$ cat src/rtl/brick_hit_handler.sv
// -----------------------------------------------------------------------------
// brick_hit_handler
//   Read-modify-write controller sitting in front of brick_memory. It is the
//   only driver of the memory's coordinate, write-enable and write-data inputs.
//   - load_req sweeps the whole grid row-major, writing INIT_HEALTH to each cell
//     (one cell per cycle, GRID_W*GRID_H cycles).
//   - hit_req reads the struck cell, decrements a nonzero health and writes it
//     back, then pulses hit_done with hit_brick/destroyed.
//   - bricks_left counts live bricks; level_clear is set when a hit destroys
//     the last one and is cleared by the next load.
//
// Optional feature: define BRICK_SCORE_EN to add the 16-bit saturating
// 'score' output (+1 per brick hit, +4 extra when the brick is destroyed).
//
// Ports
//   clk, resetn           clock (rising edge), asynchronous active-low reset
//   load_req, hit_req     single-cycle request pulses, sampled only in IDLE
//   hit_x, hit_y          struck-cell coordinates, sampled with hit_req
//   mem_health            brick_memory read data (READ_LAT cycles after address)
//   mem_x, mem_y          brick_memory coordinates
//   mem_wren              brick_memory write enable (LOAD and WRITE only)
//   mem_health_out        brick_memory write data
//   busy                  high whenever the controller is not idle
//   hit_done              one-cycle pulse when a hit has been resolved
//   hit_brick, destroyed  hit result, valid with hit_done
//   bricks_left           live brick count
//   level_clear           sticky level-cleared flag
//   score                 (BRICK_SCORE_EN only) saturating score
// -----------------------------------------------------------------------------
module brick_hit_handler #(
    parameter int unsigned GRID_W      = 16,
    parameter int unsigned GRID_H      = 16,
    parameter int unsigned READ_LAT    = 2,
    parameter logic [1:0]  INIT_HEALTH = 2'd3
) (
    input  logic        clk,
    input  logic        resetn,
    input  logic        load_req,
    input  logic        hit_req,
    input  logic [9:0]  hit_x,
    input  logic [9:0]  hit_y,
    input  logic [1:0]  mem_health,
    output logic [9:0]  mem_x,
    output logic [9:0]  mem_y,
    output logic        mem_wren,
    output logic [1:0]  mem_health_out,
    output logic        busy,
    output logic        hit_done,
    output logic        hit_brick,
    output logic        destroyed,
    output logic [8:0]  bricks_left,
    output logic        level_clear
`ifdef BRICK_SCORE_EN
    ,
    output logic [15:0] score
`endif
);

    localparam logic [9:0] X_LAST   = 10'(GRID_W - 1);
    localparam logic [9:0] Y_LAST   = 10'(GRID_H - 1);
    localparam logic [8:0] TOTAL    = 9'(GRID_W * GRID_H);
    localparam logic [7:0] LAT_LAST = 8'(READ_LAT - 1);

    typedef enum logic [2:0] {
        IDLE,
        LOAD,
        READ,
        DECIDE,
        WRITE,
        DONE
    } state_t;

    state_t     state;
    logic [7:0] wait_cnt;
    logic [1:0] health_q;

`ifdef BRICK_SCORE_EN
    logic [16:0] score_sum;

    // In WRITE, mem_health_out holds the new health: zero means destroyed.
    always_comb begin
        score_sum = {1'b0, score} + ((mem_health_out == 2'd0) ? 17'd5 : 17'd1);
    end
`endif

    always_ff @(posedge clk or negedge resetn) begin
        if (!resetn) begin
            state          <= IDLE;
            wait_cnt       <= '0;
            health_q       <= '0;
            mem_x          <= '0;
            mem_y          <= '0;
            mem_wren       <= 1'b0;
            mem_health_out <= '0;
            busy           <= 1'b0;
            hit_done       <= 1'b0;
            hit_brick      <= 1'b0;
            destroyed      <= 1'b0;
            bricks_left    <= '0;
            level_clear    <= 1'b0;
`ifdef BRICK_SCORE_EN
            score          <= '0;
`endif
        end else begin
            hit_done <= 1'b0;
            case (state)
                IDLE: begin
                    if (load_req) begin
                        state          <= LOAD;
                        busy           <= 1'b1;
                        mem_x          <= '0;
                        mem_y          <= '0;
                        mem_wren       <= 1'b1;
                        mem_health_out <= INIT_HEALTH;
                        level_clear    <= 1'b0;
                    end else if (hit_req) begin
                        busy      <= 1'b1;
                        hit_brick <= 1'b0;
                        destroyed <= 1'b0;
                        if (hit_x > X_LAST || hit_y > Y_LAST) begin
                            // Off-grid: report a miss without touching memory.
                            state    <= DONE;
                            hit_done <= 1'b1;
                        end else begin
                            state    <= READ;
                            mem_x    <= hit_x;
                            mem_y    <= hit_y;
                            wait_cnt <= '0;
                        end
                    end
                end

                LOAD: begin
                    if (mem_x == X_LAST && mem_y == Y_LAST) begin
                        // Last cell written; coordinates hold on it while idle.
                        state       <= IDLE;
                        busy        <= 1'b0;
                        mem_wren    <= 1'b0;
                        bricks_left <= TOTAL;
                        level_clear <= 1'b0;
                    end else if (mem_x == X_LAST) begin
                        mem_x <= '0;
                        mem_y <= mem_y + 10'd1;
                    end else begin
                        mem_x <= mem_x + 10'd1;
                    end
                end

                READ: begin
                    if (wait_cnt == LAT_LAST) begin
                        state    <= DECIDE;
                        health_q <= mem_health;
                    end else begin
                        wait_cnt <= wait_cnt + 8'd1;
                    end
                end

                DECIDE: begin
                    if (health_q == 2'd0) begin
                        state    <= DONE;
                        hit_done <= 1'b1;
                    end else begin
                        state          <= WRITE;
                        mem_wren       <= 1'b1;
                        mem_health_out <= health_q - 2'd1;
                    end
                end

                WRITE: begin
                    state     <= DONE;
                    mem_wren  <= 1'b0;
                    hit_done  <= 1'b1;
                    hit_brick <= 1'b1;
                    if (mem_health_out == 2'd0) begin
                        destroyed <= 1'b1;
                        if (bricks_left != '0) begin
                            bricks_left <= bricks_left - 9'd1;
                        end
                        if (bricks_left == 9'd1) begin
                            level_clear <= 1'b1;
                        end
                    end
`ifdef BRICK_SCORE_EN
                    score <= score_sum[16] ? '1 : score_sum[15:0];
`endif
                end

                DONE: begin
                    state <= IDLE;
                    busy  <= 1'b0;
                end

                default: begin
                    state    <= IDLE;
                    busy     <= 1'b0;
                    mem_wren <= 1'b0;
                end
            endcase
        end
    end

endmodule

$ cat config.mk
export PLATFORM = asap7
export DESIGN_NAME = brick_hit_handler
export DESIGN_NICKNAME = d
export VERILOG_FILES = /design/src/rtl/brick_hit_handler.sv
export SDC_FILE = /design/constraint.sdc
export NUM_CORES = 1
export LEC_CHECK = 0
export BUFFER_PORTS_ARGS = -buffer_cell BUFx4_ASAP7_75t_R
export CAP_MARGIN = 0
export CORE_ASPECT_RATIO = 1.4
export CORE_MARGIN = 2.5
export CORE_UTILIZATION = 52
export CORNER = BC
export DETAILED_ROUTE_END_ITERATION = 10
export MAX_ROUTING_LAYER = M5
export PLACE_DENSITY_LB_ADDON = 0.1
export SYNTH_ARGS = -nofsm -noshare
export SYNTH_HDL_FRONTEND = slang
export SYNTH_SLANG_ARGS = --single-unit
$ cat constraint.sdc
# times in ps, capacitances in fF
create_clock -name clk -period 237 [get_ports clk]
set_input_delay 23.7 -clock clk [delete_from_list [all_inputs] [get_ports clk]]
set_output_delay 23.7 -clock clk [all_outputs]
set_load 1 [all_outputs]
======== Word level (Yosys, flattened, before mapping) ========
Index checks and enable logic that the tools add are counted.
word-level totals
  flip-flop bits (word level) ............. 50
  logic and storage cells ................. 124
cells by class
  add/sub/neg operators ................... 5
  $lt $le $gt $ge ......................... 2
  equal/unequal tests ..................... 24
  mux-type cells .......................... 52
  bitwise logic cells ..................... 2
  reductions and logical operators ........ 26
operator list
  kind                                                                               number
  10-bit two-way mux                                                                 10
  10-bit case mux with 2 select lines                                                2
  8-bit two-way mux                                                                  4
  9-bit two-way mux                                                                  3
  2-bit inequality test (second input constant)                                      13
  10-bit by 1-bit adder with 10-bit output (second input constant)                   2
  10-bit by 4-bit == test with 1-bit output (second input constant)                  2
  10-bit by 4-bit greater-than comparator with 1-bit output (second input constant)  2
  9-bit case mux with 2 select lines                                                 1
  1-bit two-way mux                                                                  16
  8-bit case mux with 2 select lines                                                 1
  4-bit AND reduction                                                                4
  3-bit two-way mux                                                                  5
  3-bit case mux with 5 select lines                                                 1
  5-bit AND reduction                                                                3
  3-bit AND reduction                                                                4
  2-bit nonzero test                                                                 5
  9-bit by 1-bit == test with 1-bit output (second input constant)                   1
  1-bit case mux with 3 select lines                                                 3
  9-bit nonzero test                                                                 1
  9-bit by 1-bit subtractor with 9-bit output (second input constant)                1
  8-bit by 1-bit adder with 8-bit output (second input constant)                     1
  8-bit by 1-bit == test with 1-bit output (second input constant)                   1
  3-bit by 2-bit == test with 1-bit output (second input constant)                   2
  17 further kinds                                                                   23

======== Logic depth before layout (Yosys ltp) ========
Gate-level depths: netlist of run 1.
  depth in word-level cells ............... 6
  mapped depth ............................ 7
  mapped depth without buffers ............ 5

======== Worst setup path before layout of run 1 ========
OpenSTA, ideal clock, no wires.
  kind .................................... register to register
  start point ............................. register mem_x[0]
  end point ............................... register mem_x[5]
  arrival ................................. 216.0 ps
  path slack .............................. 5.5 ps
  cell stages (with the launch flop) ...... 7
  buffers on the path ..................... 1
  cells stage by stage .................... DFFASRHQNx1 > OR4x2 > OR5x1 > OA31x2 > BUFx6f > OA211x2 > OAI21x1
on the way
  word-level cells in the longest chain between the ends .. 4
  elaborated cells between the ends (all ways) .. 8
  those cells by class .................... 1 x add/sub; 2 x eq/ne; 3 x mux; 2 x reduce/logical
ends and longest elaborated chain
  what                                                                                                   line           source
  start, declared                                                                                        43             output logic [9:0] mem_x,
  start signal, assigned                                                                                 126            mem_x <= hit_x;
  start signal, assigned                                                                                 145            mem_x <= mem_x + 10'd1;
  10-bit by 1-bit adder with 10-bit output or 10-bit by 4-bit == test with 1-bit output (tied branches)  145, 134, 141
  10-bit two-way mux or 1-bit logical AND (tied branches)                                                141, 134
  10-bit two-way mux or 2-bit inequality test (tied branches)                                            --
  10-bit case mux with 2 select lines or 4-bit AND reduction (tied branches)                             --
Parallel ways exist; a longest one is shown, timed or not. The select of a mux whose other input is x is not followed.
A chain may end at the register's enable or synchronous reset.

======== Final worst setup path of run 1 ========
  start point ............................. register mem_x[2]
  end point ............................... register mem_y[6]
on the way
  word-level cells in the longest chain between the ends .. 4
  elaborated cells between the ends (all ways) .. 5
  those cells by class .................... 3 x eq/ne; 2 x reduce/logical
ends and longest elaborated chain
  what                                         line      source
  10-bit by 4-bit == test with 1-bit output *  134, 141
  1-bit logical AND                            134       if (mem_x == X_LAST && mem_y == Y_LAST) begin
  2-bit inequality test (no line)              --
  5-bit AND reduction (no line) *              --
  end signal, assigned                         127       mem_y <= hit_y;
  end signal, assigned                         143       mem_y <= mem_y + 10'd1;
  end, declared                                44        output logic [9:0] mem_y,
Mark *: on every way between the ends. The rest lies on a longest branch, timed or not.

==> flow_results.xml, run 1 <==
<?xml version="1.0" encoding="UTF-8"?>
<metrics>
  <group name="status">
    <metric name="status" unit="">finished, final reports clean</metric>
  </group>
  <group name="layout">
    <metric name="filler_cell_count" unit="">547</metric>
    <metric name="final_layout_size_suffix_gt1_share" unit="%">34.2</metric>
    <metric name="post-route-util" unit="%">67.3</metric>
    <metric name="syn_to_final_growth" unit="%">26.5</metric>
    <metric name="finish.net_count" unit="">528</metric>
    <metric name="num_antenna_cells" unit="">0</metric>
  </group>
  <group name="sta">
    <metric name="fin_worst_skew" unit="ps">3.28</metric>
    <metric name="finalSetupViolations" unit="">0</metric>
    <metric name="period_needed" unit="ps">230</metric>
    <metric name="measured_slew_at_the_worst_slew_check_pin" unit="ps">110</metric>
    <metric name="grt_setup_unrepaired" unit="">no</metric>
    <metric name="setup_total_negative_slack" unit="ps">0</metric>
    <metric name="final.period_utilization" unit="%">97.0</metric>
    <metric name="report.final.hold_viol_count" unit="">0</metric>
    <metric name="worst_slew_margin_rel" unit="%">65.5</metric>
    <metric name="max_clock_freq" unit="GHz">4.35</metric>
    <metric name="slew_violations" unit="">0</metric>
  </group>
  <group name="grt">
    <metric name="grt_use_total" unit="%">8.49</metric>
    <metric name="pin_count_of_the_biggest_net_entering_global_routing" unit="">51</metric>
    <metric name="via_count_of_the_first_global_routing_pass" unit="">3779</metric>
    <metric name="grt_overflow" unit="">0</metric>
    <metric name="global_route_wire_length_before_repair" unit="um">1930</metric>
  </group>
  <group name="synthesis">
    <metric name="synth-async-reset-ratio" unit="%">100</metric>
    <metric name="netlist.top_cell.by_area" unit="">DFFASRHQNx1_ASAP7_75t_R</metric>
    <metric name="ys_ff_latch" unit="">50</metric>
    <metric name="ys_seq_area_share" unit="%">38.3</metric>
    <metric name="postSynthAreaPerCell" unit="um^2">0.135</metric>
    <metric name="synth-warning-count" unit="">1</metric>
    <metric name="post_synth_num_cell_types" unit="">39</metric>
    <metric name="synth_area" unit="um^2">49.5</metric>
    <metric name="synth_top_area_share" unit="%">38.3</metric>
    <metric name="ys.flop_type" unit="">DFFASRHQNx1_ASAP7_75t_R</metric>
    <metric name="synth_top_cells_by_area" unit="">DFFASRHQNx1_ASAP7_75t_R (38%), INVx1_ASAP7_75t_R (4.6%), NAND2x1_ASAP7_75t_R (3.9%)</metric>
    <metric name="synthesis.instances" unit="">367</metric>
  </group>
  <group name="job">
    <metric name="drv.max_cap_violation_count" unit="">0</metric>
  </group>
  <group name="clocking">
    <metric name="cts_sinks" unit="">50</metric>
    <metric name="clk-insertion-delay-late" unit="ps">44</metric>
    <metric name="cts_tree" unit="">built</metric>
    <metric name="maximum_level_of_the_cts_h_tree" unit="">2</metric>
    <metric name="cts-root-buf" unit="">BUFx4_ASAP7_75t_R</metric>
    <metric name="cts_made_buffers" unit="">5</metric>
    <metric name="clk_transition_reported_paths" unit="ps">21</metric>
    <metric name="postCtsResizedCells" unit="">0</metric>
    <metric name="cts.path.max_buffers" unit="">2</metric>
  </group>
  <group name="critical_path">
    <metric name="cp_data_arrival_time" unit="ps">262</metric>
    <metric name="worst_path_largest_cell_delay" unit="ps">45</metric>
    <metric name="crit_chain" unit="">OR4x2, OR5x1, OA31x2, NAND2x2, OA22x2</metric>
    <metric name="worstSetupPathType" unit="">flip-flop to flip-flop</metric>
    <metric name="timing.critical_path.buf_inv" unit="">0</metric>
    <metric name="timing.critical_path.to_type" unit="">flip-flop</metric>
    <metric name="critPathTopFamily" unit="">simple AND/OR/NAND/NOR gates</metric>
    <metric name="crit_path_max_fanout" unit="">18</metric>
    <metric name="cp_required" unit="ps">269</metric>
    <metric name="worst_path_max_delay_cell" unit="">DFFASRHQNx1_ASAP7_75t_R</metric>
    <metric name="crit_path_launch_type" unit="">flip-flop</metric>
  </group>
  <group name="detailed_routing">
    <metric name="m3RoutedLength" unit="um">633</metric>
    <metric name="m2_wirelength" unit="um">406</metric>
    <metric name="drt.antenna.violating_nets" unit="">0</metric>
    <metric name="avgViaCountPerCell" unit="">6.92</metric>
    <metric name="per_cell_routed_wire_length" unit="um">2.04</metric>
    <metric name="first_pass_iters" unit="">4</metric>
    <metric name="detailroute.via_count" unit="">4061</metric>
    <metric name="route.detailed.drc" unit="">0</metric>
    <metric name="detail_route.iter0.violations" unit="">135</metric>
    <metric name="detail_route.wirelength" unit="um">1200</metric>
    <metric name="dr_wl_m4" unit="um">111</metric>
  </group>
  <group name="placed_design">
    <metric name="portBuffers" unit="">62</metric>
    <metric name="globalplace.congestion" unit="">0.621</metric>
    <metric name="hpwl" unit="um">957</metric>
  </group>
  <group name="pwr">
    <metric name="leakage" unit="nW">34.4</metric>
    <metric name="worst_ir_drop_vdd" unit="uV">10200</metric>
    <metric name="power_per_cell_area" unit="nW/um^2">29100</metric>
  </group>
  <group name="die">
    <metric name="die_area" unit="um^2">219</metric>
    <metric name="io-pin-count" unit="">63</metric>
    <metric name="design.core.area" unit="um^2">93.1</metric>
    <metric name="die_span_x" unit="um">13.2</metric>
    <metric name="rows" unit="">42</metric>
    <metric name="die_height" unit="um">16.5</metric>
    <metric name="initial_core_util" unit="%">53.2</metric>
  </group>
  <group name="min_path">
    <metric name="worstHoldPathType" unit="">primary input to flip-flop</metric>
  </group>
</metrics>
metal layers:
| metal | vias up | global-route usage, % | share of wire, % |
|---|---|---|---|
| M1 | 1545 | - | - |
| M2 | 2221 | 13.3 | 34 |
| M3 | 254 | 14.1 | 53 |
| M4 | 41 | 2.12 | 9.3 |
| M5 | 0 | 1.99 | 3.9 |
| M6 | 0 | - | 0 |
| M7 | - | - | 0 |
layout make-up:
type | instances | area (um^2) | area share, %
well taps | 84 | 2.45 | 3.91
clock inverters | 1 | 0.0875 | 0.140
inverters | 52 | 2.27 | 3.63
flip-flops and latches | 50 | 19.0 | 30.2
repair buffers | 91 | 8.79 | 14.0
multi-input cells | 252 | 27.0 | 43.1
clock buffers | 7 | 0.919 | 1.47
tie cells | 50 | 2.19 | 3.49
path summary, 6_finish.rpt:
path	slack (ps)	start	to	cells after the start
setup / recovery	7	mem_x[2]	mem_y[6]	5
hold / removal	7	hit_y[3]	mem_y[3]	4
hold reg to reg	39	hit_brick	hit_brick	1
max in group asynchronous	192	resetn	wait_cnt[3]	3
min in group asynchronous	9	resetn	mem_y[8]	3
setup reg to reg	7	mem_x[2]	mem_y[6]	5
power breakdown:
group	switching [mW]	leakage, nW	internal [mW]	total (mW)
Sequential	0.0708	5.43	0.361	0.432
Clock	0.106	0.826	0.101	0.207
Combinational	0.590	28.1	0.593	1.18
Total	0.767	34.4	1.06	1.82
tightest hold or removal path, delay by kind of cell:
kind | cells | cell delay (ps)
AO/OA/AOI/OAI | 2 | 19
buffers and inverters | 2 | 21
sequential cells by signal, indices dropped and copies added, names as in the netlist:
| signal | count |
|---|---|
| bricks_left | 9 |
| mem_health_out | 2 |
| destroyed | 1 |
| busy | 1 |
| mem_y | 10 |
| hit_brick | 1 |
| health_q | 2 |
| state | 3 |
| hit_done | 1 |
| level_clear | 1 |
| mem_wren | 1 |
| wait_cnt | 8 |
| mem_x | 10 |
cells in the mapped netlist (all sizes together) (6+ instances only):
| cell | instances |
|---|---|
| AND2 | 18 |
| AND3 | 17 |
| AND4 | 10 |
| AND5 | 6 |
| AO21 | 16 |
| AO32 | 9 |
| AOI21 | 9 |
| BUF | 12 |
| DFFASRHQN | 50 |
| INV | 52 |
| NAND2 | 23 |
| NOR2 | 14 |
| OA21 | 18 |
| OA211 | 7 |
| OAI21 | 15 |
| OAI22 | 7 |
| OR2 | 11 |
| OR3 | 21 |
| OR4 | 19 |
cell usage in the layout, fill, tap and decap left out, types with 5 or more instances in the layout:
cell type                count
NOR2x1_ASAP7_75t_R          14
NAND2x1_ASAP7_75t_R         22
AND2x2_ASAP7_75t_R          17
AND4x1_ASAP7_75t_R          10
OAI21x1_ASAP7_75t_R         15
INVx1_ASAP7_75t_R           52
OA21x2_ASAP7_75t_R          18
BUFx3_ASAP7_75t_R           24
OR4x1_ASAP7_75t_R           17
AND3x1_ASAP7_75t_R          17
BUFx2_ASAP7_75t_R            5
OA211x2_ASAP7_75t_R          7
OR2x2_ASAP7_75t_R           11
AO21x1_ASAP7_75t_R          16
AND5x1_ASAP7_75t_R           6
AO32x1_ASAP7_75t_R           9
OR3x1_ASAP7_75t_R           19
BUFx4_ASAP7_75t_R           67
AOI21x1_ASAP7_75t_R          9
OAI22x1_ASAP7_75t_R          7
TIEHIx1_ASAP7_75t_R         50
DFFASRHQNx1_ASAP7_75t_R     50
kinds of logic after synthesis:
logic type,synth area share (%)
AND/OR/NAND/NOR,28.4
buffers and inverters,7.15
XOR/XNOR,0.971
AO/OA/AOI/OAI,25.1
flip-flops,38.3
other,0.0883
what timing repair did:
item | in CTS | in global routing
endpoints found under the setup margin | 0 | 0
endpoints found under the hold margin | 50 | 3
hold buffers | 3 | 2
setup buffers | 0 | 0
metrics by stage:
step	std cells	power [mW]	instance area [um^2]	hold slack, ps	setup slack, ps
global placement	574	1.61	61.3	38.5	13.7
global route	587	1.89	62.7	6.19	1.38
CTS	585	1.82	62.5	0.578	9.21
detailed placement	574	1.62	61.3	38.8	12.8
floorplan	416	1.32	51.7	6.80	5.52
finish	587	1.82	62.7	6.67	7.06
No activity file was read; power rests on OpenSTA's default activity.
==> run 2, diff against run 1 <==
--- a/config.mk
+++ b/config.mk
@@ -12,8 +12,9 @@
 export CORE_UTILIZATION = 52
 export CORNER = BC
 export DETAILED_ROUTE_END_ITERATION = 10
+export GPL_TIMING_DRIVEN = 0
 export MAX_ROUTING_LAYER = M5
-export PLACE_DENSITY_LB_ADDON = 0.1
+export PLACE_DENSITY = 0.79
 export SYNTH_ARGS = -nofsm -noshare
 export SYNTH_HDL_FRONTEND = slang
 export SYNTH_SLANG_ARGS = --single-unit
==> run 2 against run 1 <==
Compared with the run above:
- worst setup slack got worse by 1.0 ps
- clock skew rose by 1.4 ps
- critical path depth rose by 1
- sequential cell count did not move
- hold slack got worse by 4.4 ps
- global-route usage fell by 0.17 points
- register-to-register slack barely moved
- count of clock-buffer cells in the layout did not move
- final cell count fell by 1.2%
- critical endpoint is now mem_x[3]
- via count fell by 1.6%
==> flow_results.xml, run 2 (synthesis results as in run 1) <==
<?xml version="1.0" encoding="UTF-8"?>
<metrics>
  <group name="status">
    <metric name="status" unit="">finished, final reports clean</metric>
  </group>
  <group name="sta">
    <metric name="whs" unit="ps">2.29</metric>
    <metric name="final.period_utilization" unit="%">97.5</metric>
    <metric name="final.setup.worst_slack" unit="ps">6.01</metric>
    <metric name="slew_violations" unit="">0</metric>
    <metric name="max_clock_freq" unit="GHz">4.33</metric>
    <metric name="measured_slew_at_the_worst_slew_check_pin" unit="ps">95.0</metric>
    <metric name="period_needed" unit="ps">231</metric>
    <metric name="grt_setup_unrepaired" unit="">no</metric>
    <metric name="report.final.hold_viol_count" unit="">0</metric>
    <metric name="finalSetupViolations" unit="">0</metric>
    <metric name="fin_worst_skew" unit="ps">4.72</metric>
    <metric name="setup_total_negative_slack" unit="ps">0</metric>
    <metric name="worst_slew_margin_rel" unit="%">70.3</metric>
  </group>
  <group name="layout">
    <metric name="syn_to_final_growth" unit="%">25.8</metric>
    <metric name="reg.largest.list" unit="">mem_x x10, mem_y x10, bricks_left x9</metric>
    <metric name="filler_cell_count" unit="">493</metric>
    <metric name="finish.net_count" unit="">521</metric>
    <metric name="final_layout_size_suffix_gt1_share" unit="%">33.5</metric>
    <metric name="layout.cells.most_common" unit="">BUFx4_ASAP7_75t_R</metric>
    <metric name="num_antenna_cells" unit="">0</metric>
    <metric name="layout_common_cells" unit="">BUFx4_ASAP7_75t_R (68), INVx1_ASAP7_75t_R (52), DFFASRHQNx1_ASAP7_75t_R (50), TIEHIx1_ASAP7_75t_R (50), NAND2x1_ASAP7_75t_R (22)</metric>
  </group>
  <group name="min_path">
    <metric name="hold_path_depth" unit="">3</metric>
    <metric name="worstHoldPathType" unit="">primary input to flip-flop</metric>
  </group>
  <group name="die">
    <metric name="rows" unit="">42</metric>
    <metric name="die_span_x" unit="um">13.2</metric>
    <metric name="die_area" unit="um^2">219</metric>
    <metric name="die_height" unit="um">16.5</metric>
    <metric name="io-pin-count" unit="">63</metric>
    <metric name="design.core.area" unit="um^2">93.1</metric>
    <metric name="initial_core_util" unit="%">53.2</metric>
  </group>
  <group name="grt">
    <metric name="pin_count_of_the_biggest_net_entering_global_routing" unit="">51</metric>
    <metric name="global_route_wire_length_before_repair" unit="um">1870</metric>
    <metric name="grt_overflow" unit="">0</metric>
    <metric name="grt_use_total" unit="%">8.32</metric>
    <metric name="via_count_of_the_first_global_routing_pass" unit="">3686</metric>
  </group>
  <group name="detailed_routing">
    <metric name="drt.antenna.violating_nets" unit="">0</metric>
    <metric name="m3RoutedLength" unit="um">630</metric>
    <metric name="m2_wirelength" unit="um">405</metric>
    <metric name="avgViaCountPerCell" unit="">6.89</metric>
    <metric name="detailroute.via_count" unit="">3997</metric>
    <metric name="per_cell_routed_wire_length" unit="um">2.07</metric>
    <metric name="detail_route.iter0.violations" unit="">129</metric>
    <metric name="dr_wl_m4" unit="um">118</metric>
    <metric name="first_pass_iters" unit="">4</metric>
    <metric name="detail_route.wirelength" unit="um">1200</metric>
    <metric name="route.detailed.drc" unit="">0</metric>
  </group>
  <group name="clocking">
    <metric name="cts.path.max_buffers" unit="">2</metric>
    <metric name="clk_transition_reported_paths" unit="ps">23</metric>
    <metric name="cts-root-buf" unit="">BUFx4_ASAP7_75t_R</metric>
    <metric name="clk-insertion-delay-late" unit="ps">46</metric>
    <metric name="cts_sinks" unit="">50</metric>
    <metric name="cts_made_buffers" unit="">5</metric>
    <metric name="maximum_level_of_the_cts_h_tree" unit="">2</metric>
    <metric name="cts_tree" unit="">built</metric>
  </group>
  <group name="job">
    <metric name="drv.max_cap_violation_count" unit="">0</metric>
  </group>
  <group name="pwr">
    <metric name="power_per_cell_area" unit="nW/um^2">29200</metric>
    <metric name="leakage" unit="nW">34.2</metric>
    <metric name="finalPower" unit="mW">1.82</metric>
    <metric name="worst_ir_drop_vdd" unit="uV">8680</metric>
  </group>
  <group name="critical_path">
    <metric name="worstSetupPathType" unit="">flip-flop to flip-flop</metric>
    <metric name="cp_required" unit="ps">271</metric>
    <metric name="crit_path_max_fanout" unit="">10</metric>
    <metric name="cp_data_arrival_time" unit="ps">265</metric>
    <metric name="rr_worst_depth" unit="">6</metric>
    <metric name="timing.critical_path.to_type" unit="">flip-flop</metric>
    <metric name="crit_path_launch_type" unit="">flip-flop</metric>
  </group>
  <group name="placed_design">
    <metric name="portBuffers" unit="">62</metric>
    <metric name="hpwl" unit="um">929</metric>
    <metric name="dpl_worst_slack" unit="ps">-11.0</metric>
    <metric name="globalplace.congestion" unit="">0.638</metric>
  </group>
</metrics>
## run 2: cell types whose count changed in the layout (fill, tap and decap cells not counted), sizes merged
cell | previous run | this run
BUF | 98 | 91
## run 2: metal layers
| layer | vias up | global-route usage, % | share of wire, % |
|---|---|---|---|
| M1 | 1531 | - | - |
| M2 | 2170 | 13.0 | 34 |
| M3 | 256 | 13.7 | 52 |
| M4 | 40 | 2.23 | 9.8 |
| M5 | 0 | 2.01 | 3.9 |
| M6 | 0 | - | 0 |
| M7 | - | - | 0 |
## run 2: critical path, cell delays in order (launching register included)
cell and delay [ps]:
DFFASRHQNx1_ASAP7_75t_R 46, OR4x2_ASAP7_75t_R 42, OR5x1_ASAP7_75t_R 40, OA31x2_ASAP7_75t_R 30
BUFx6f_ASAP7_75t_R 20, NAND2x1_ASAP7_75t_R 17, OA22x2_ASAP7_75t_R 22
## run 2: path summary, 6_finish.rpt
kind                            startpoint           endpoint  slack, ps
worst max-delay path              mem_x[1]           mem_x[3]          6
worst min-delay path              load_req  mem_health_out[1]          2
worst max register to register    mem_x[1]           mem_x[3]          6
worst min register to register   hit_brick          hit_brick         39
max in group asynchronous           resetn  mem_health_out[1]        210
min in group asynchronous           resetn           mem_y[9]          5
## run 2: stage by stage
step	utilization (%)	instances	instance area, um^2
floorplan	-	416	51.7
global placement	65.0	562	60.5
detailed placement	65.0	562	60.5
CTS	66.8	578	62.2
global route	67.0	580	62.3
finish	67.0	580	62.3
## run 2: where the power goes
part           switching, mW  internal [mW]  total (mW)
registers             0.0913          0.361       0.453
logic                  0.570          0.600        1.17
clock network          0.106         0.0923       0.198
total                  0.768           1.05        1.82
## run 2: area by class of cell
cell class	instances	area (um^2)	area share, %
inverter	52	2.27	3.65
clock inverter	1	0.102	0.164
tap	84	2.45	3.93
buffer	12	1.27	2.04
timing repair buffer	72	7.22	11.6
tie	50	2.19	3.51
multi-input combinational	252	27.0	43.3
clock buffer	7	0.860	1.38
sequential	50	19.0	30.4
## run 2: timing repair
| action | 4_1_cts | 5_1_grt |
|---|---|---|
| cloned | 0 | 0 |
| endpoints found under the setup margin | 17 | 7 |
| hold endpoints to repair | 52 | 0 |
| resized for setup | 1 | 0 |
| pin swaps | 2 | 3 |
| setup buffers | 5 | 2 |
| hold buffers | 3 | 0 |
==> run 3, diff against run 2 <==
--- a/config.mk
+++ b/config.mk
@@ -14,7 +14,7 @@
 export DETAILED_ROUTE_END_ITERATION = 10
 export GPL_TIMING_DRIVEN = 0
 export MAX_ROUTING_LAYER = M5
-export PLACE_DENSITY = 0.79
+export PLACE_DENSITY = 0.75
 export SYNTH_ARGS = -nofsm -noshare
 export SYNTH_HDL_FRONTEND = slang
 export SYNTH_SLANG_ARGS = --single-unit
==> run 3 against run 2 <==
Compared with the run above:
- register-to-register slack got worse by 4 ps
- final cell count fell by 0.17%
- wire length fell by 0.25%
- count of clock-buffer cells in the layout fell by 1
- hold slack got worse by 0.34 ps
- worst setup slack got worse by 3.7 ps
- die area did not move
- sequential power barely moved
- global-route usage barely moved
- first-iteration DRC count fell by 10%
- largest cell class unchanged
- highest routed layer unchanged
==> flow_results.xml, run 3 (synthesis results as in run 1) <==
<?xml version="1.0" encoding="UTF-8"?>
<metrics>
  <group name="critical_path">
    <metric name="crit_path_launch_type" unit="">flip-flop</metric>
    <metric name="timing.critical_path.to_type" unit="">flip-flop</metric>
    <metric name="cp-endpoint" unit="">mem_x[3]</metric>
    <metric name="rr_worst_depth" unit="">6</metric>
    <metric name="crit_path_max_fanout" unit="">10</metric>
    <metric name="rr_startpoint" unit="">mem_x[2]</metric>
    <metric name="worstSetupPathType" unit="">flip-flop to flip-flop</metric>
    <metric name="flop2flop_setup_slack" unit="ps">2</metric>
    <metric name="cp_required" unit="ps">271</metric>
    <metric name="r2r_end" unit="">mem_x[3]</metric>
    <metric name="cp_data_arrival_time" unit="ps">268</metric>
    <metric name="crit_start" unit="">mem_x[2]</metric>
  </group>
  <group name="sta">
    <metric name="finalSetupViolations" unit="">0</metric>
    <metric name="fin_worst_skew" unit="ps">5.07</metric>
    <metric name="max_clock_freq" unit="GHz">4.26</metric>
    <metric name="whs" unit="ps">1.95</metric>
    <metric name="period_needed" unit="ps">235</metric>
    <metric name="final.period_utilization" unit="%">99.0</metric>
    <metric name="final.setup.worst_slack" unit="ps">2.27</metric>
    <metric name="measured_slew_at_the_worst_slew_check_pin" unit="ps">93.2</metric>
    <metric name="setup_total_negative_slack" unit="ps">0</metric>
    <metric name="grt_setup_unrepaired" unit="">no</metric>
    <metric name="report.final.hold_viol_count" unit="">0</metric>
    <metric name="worst_slew_margin_rel" unit="%">70.9</metric>
    <metric name="slew_violations" unit="">0</metric>
  </group>
  <group name="pwr">
    <metric name="internal_power" unit="mW">1.01</metric>
    <metric name="swShare" unit="%">43.1</metric>
    <metric name="share_seq_of_total_power" unit="%">25.6</metric>
    <metric name="finalPower" unit="mW">1.78</metric>
    <metric name="total_switching_power" unit="uW">769</metric>
    <metric name="share_clk_of_total_power" unit="%">9.5</metric>
    <metric name="leakage" unit="nW">33.9</metric>
    <metric name="power_per_cell_area" unit="nW/um^2">28800</metric>
    <metric name="power_frac_comb" unit="%">64.9</metric>
    <metric name="worst_ir_drop_vdd" unit="uV">9310</metric>
  </group>
  <group name="layout">
    <metric name="num_antenna_cells" unit="">0</metric>
    <metric name="layout_common_cells" unit="">BUFx4_ASAP7_75t_R (68), INVx1_ASAP7_75t_R (52), DFFASRHQNx1_ASAP7_75t_R (50), TIEHIx1_ASAP7_75t_R (50), NAND2x1_ASAP7_75t_R (22)</metric>
    <metric name="layout.cells.most_common" unit="">BUFx4_ASAP7_75t_R</metric>
    <metric name="syn_to_final_growth" unit="%">25.1</metric>
    <metric name="reg.largest.list" unit="">mem_x x10, mem_y x10, bricks_left x9</metric>
    <metric name="filler_cell_count" unit="">521</metric>
    <metric name="finish.net_count" unit="">520</metric>
    <metric name="layoutNonFillerInstCount" unit="">579</metric>
    <metric name="post-route-util" unit="%">66.6</metric>
    <metric name="final_layout_size_suffix_gt1_share" unit="%">33.3</metric>
    <metric name="postLayoutCellArea" unit="um^2">62.0</metric>
  </group>
  <group name="detailed_routing">
    <metric name="detailroute.via_count" unit="">4012</metric>
    <metric name="m3RoutedLength" unit="um">619</metric>
    <metric name="drt.antenna.violating_nets" unit="">0</metric>
    <metric name="m2_wirelength" unit="um">416</metric>
    <metric name="detail_route.wirelength" unit="um">1200</metric>
    <metric name="first_pass_iters" unit="">5</metric>
    <metric name="route.detailed.drc" unit="">0</metric>
    <metric name="dr_wl_m4" unit="um">121</metric>
    <metric name="detail_route.iter0.violations" unit="">116</metric>
    <metric name="per_cell_routed_wire_length" unit="um">2.07</metric>
    <metric name="avgViaCountPerCell" unit="">6.93</metric>
  </group>
  <group name="clocking">
    <metric name="clk_transition_reported_paths" unit="ps">22</metric>
    <metric name="maximum_level_of_the_cts_h_tree" unit="">2</metric>
    <metric name="cts_tree" unit="">built</metric>
    <metric name="cts.path.max_buffers" unit="">2</metric>
    <metric name="cts_made_buffers" unit="">5</metric>
    <metric name="cts-root-buf" unit="">BUFx4_ASAP7_75t_R</metric>
    <metric name="clk-insertion-delay-late" unit="ps">46</metric>
    <metric name="cts_sinks" unit="">50</metric>
  </group>
  <group name="die">
    <metric name="die_height" unit="um">16.5</metric>
    <metric name="rows" unit="">42</metric>
    <metric name="design.core.area" unit="um^2">93.1</metric>
    <metric name="initial_core_util" unit="%">53.2</metric>
    <metric name="io-pin-count" unit="">63</metric>
    <metric name="die_span_x" unit="um">13.2</metric>
    <metric name="die_area" unit="um^2">219</metric>
  </group>
  <group name="placed_design">
    <metric name="placedCellCount" unit="">562</metric>
    <metric name="dpl_worst_slack" unit="ps">-11.1</metric>
    <metric name="postPlaceCellArea" unit="um^2">60.5</metric>
    <metric name="hpwl" unit="um">927</metric>
    <metric name="portBuffers" unit="">62</metric>
    <metric name="globalplace.congestion" unit="">0.630</metric>
  </group>
  <group name="grt">
    <metric name="grt_use_total" unit="%">8.35</metric>
    <metric name="grt_overflow" unit="">0</metric>
    <metric name="global_route_wire_length_before_repair" unit="um">1890</metric>
    <metric name="pin_count_of_the_biggest_net_entering_global_routing" unit="">51</metric>
    <metric name="via_count_of_the_first_global_routing_pass" unit="">3759</metric>
  </group>
  <group name="status">
    <metric name="status" unit="">finished, final reports clean</metric>
  </group>
  <group name="job">
    <metric name="drv.max_cap_violation_count" unit="">0</metric>
  </group>
  <group name="min_path">
    <metric name="worstHoldPathType" unit="">primary input to flip-flop</metric>
  </group>
</metrics>
## run 3: worst min path at each step
stage,startpoint,end,slack (ps),depth (start not counted)
2_1_floorplan,resetn,bricks_left[0],7,0
3_3_place_gp,hit_brick,hit_brick,39,1
3_5_place_dp,hit_brick,hit_brick,38,1
4_1_cts,load_req,mem_health_out[1],1,3
5_1_grt,load_req,mem_health_out[1],0.5,3
6_report,load_req,mem_health_out[1],2,3
## run 3: repair_timing
item                                    4_1_cts  5_1_grt
endpoints found under the hold margin        52        0
pin swaps                                     2        2
resized for setup                             1        1
endpoints found under the setup margin       17        6
setup buffers                                 5        1
hold buffers                                  3        0
## run 3: final cells by class
class	instances	area (um^2)	area share [%]
repair buffers	71	7.07	11.4
plain buffers	12	1.28	2.07
multi-input cells	252	27.0	43.6
clock buffers	6	0.583	0.941
well taps	84	2.45	3.95
tie cells	50	2.19	3.53
flip-flops and latches	50	19.0	30.6
clock inverters	2	0.160	0.259
inverters	52	2.27	3.67
## run 3: power by group through the flow
stage	Combinational, mW	Clock (mW)	Sequential, mW
detailed placement	1.11	0	0.471
finish	1.16	0.169	0.456
global route	1.20	0.181	0.462
CTS	1.15	0.172	0.456
global placement	1.11	0	0.469
floorplan	0.866	0	0.458
## run 3: critical path: stages (launching register included)
cell	delay, ps
DFFASRHQNx1_ASAP7_75t_R	52
OR4x2_ASAP7_75t_R	35
OR5x1_ASAP7_75t_R	41
OA31x2_ASAP7_75t_R	32
BUFx6f_ASAP7_75t_R	23
NAND2x1_ASAP7_75t_R	17
OA22x2_ASAP7_75t_R	22
## run 3: layer usage
metal  up-vias  track usage (%)  part of all wire (%)
M7           -                -                     0
M6           0                -                     0
M5           0             1.81                   3.5
M4          39             2.05                    10
M3         259             13.8                    52
M2        2185             13.2                    35
M1        1529                -                     -
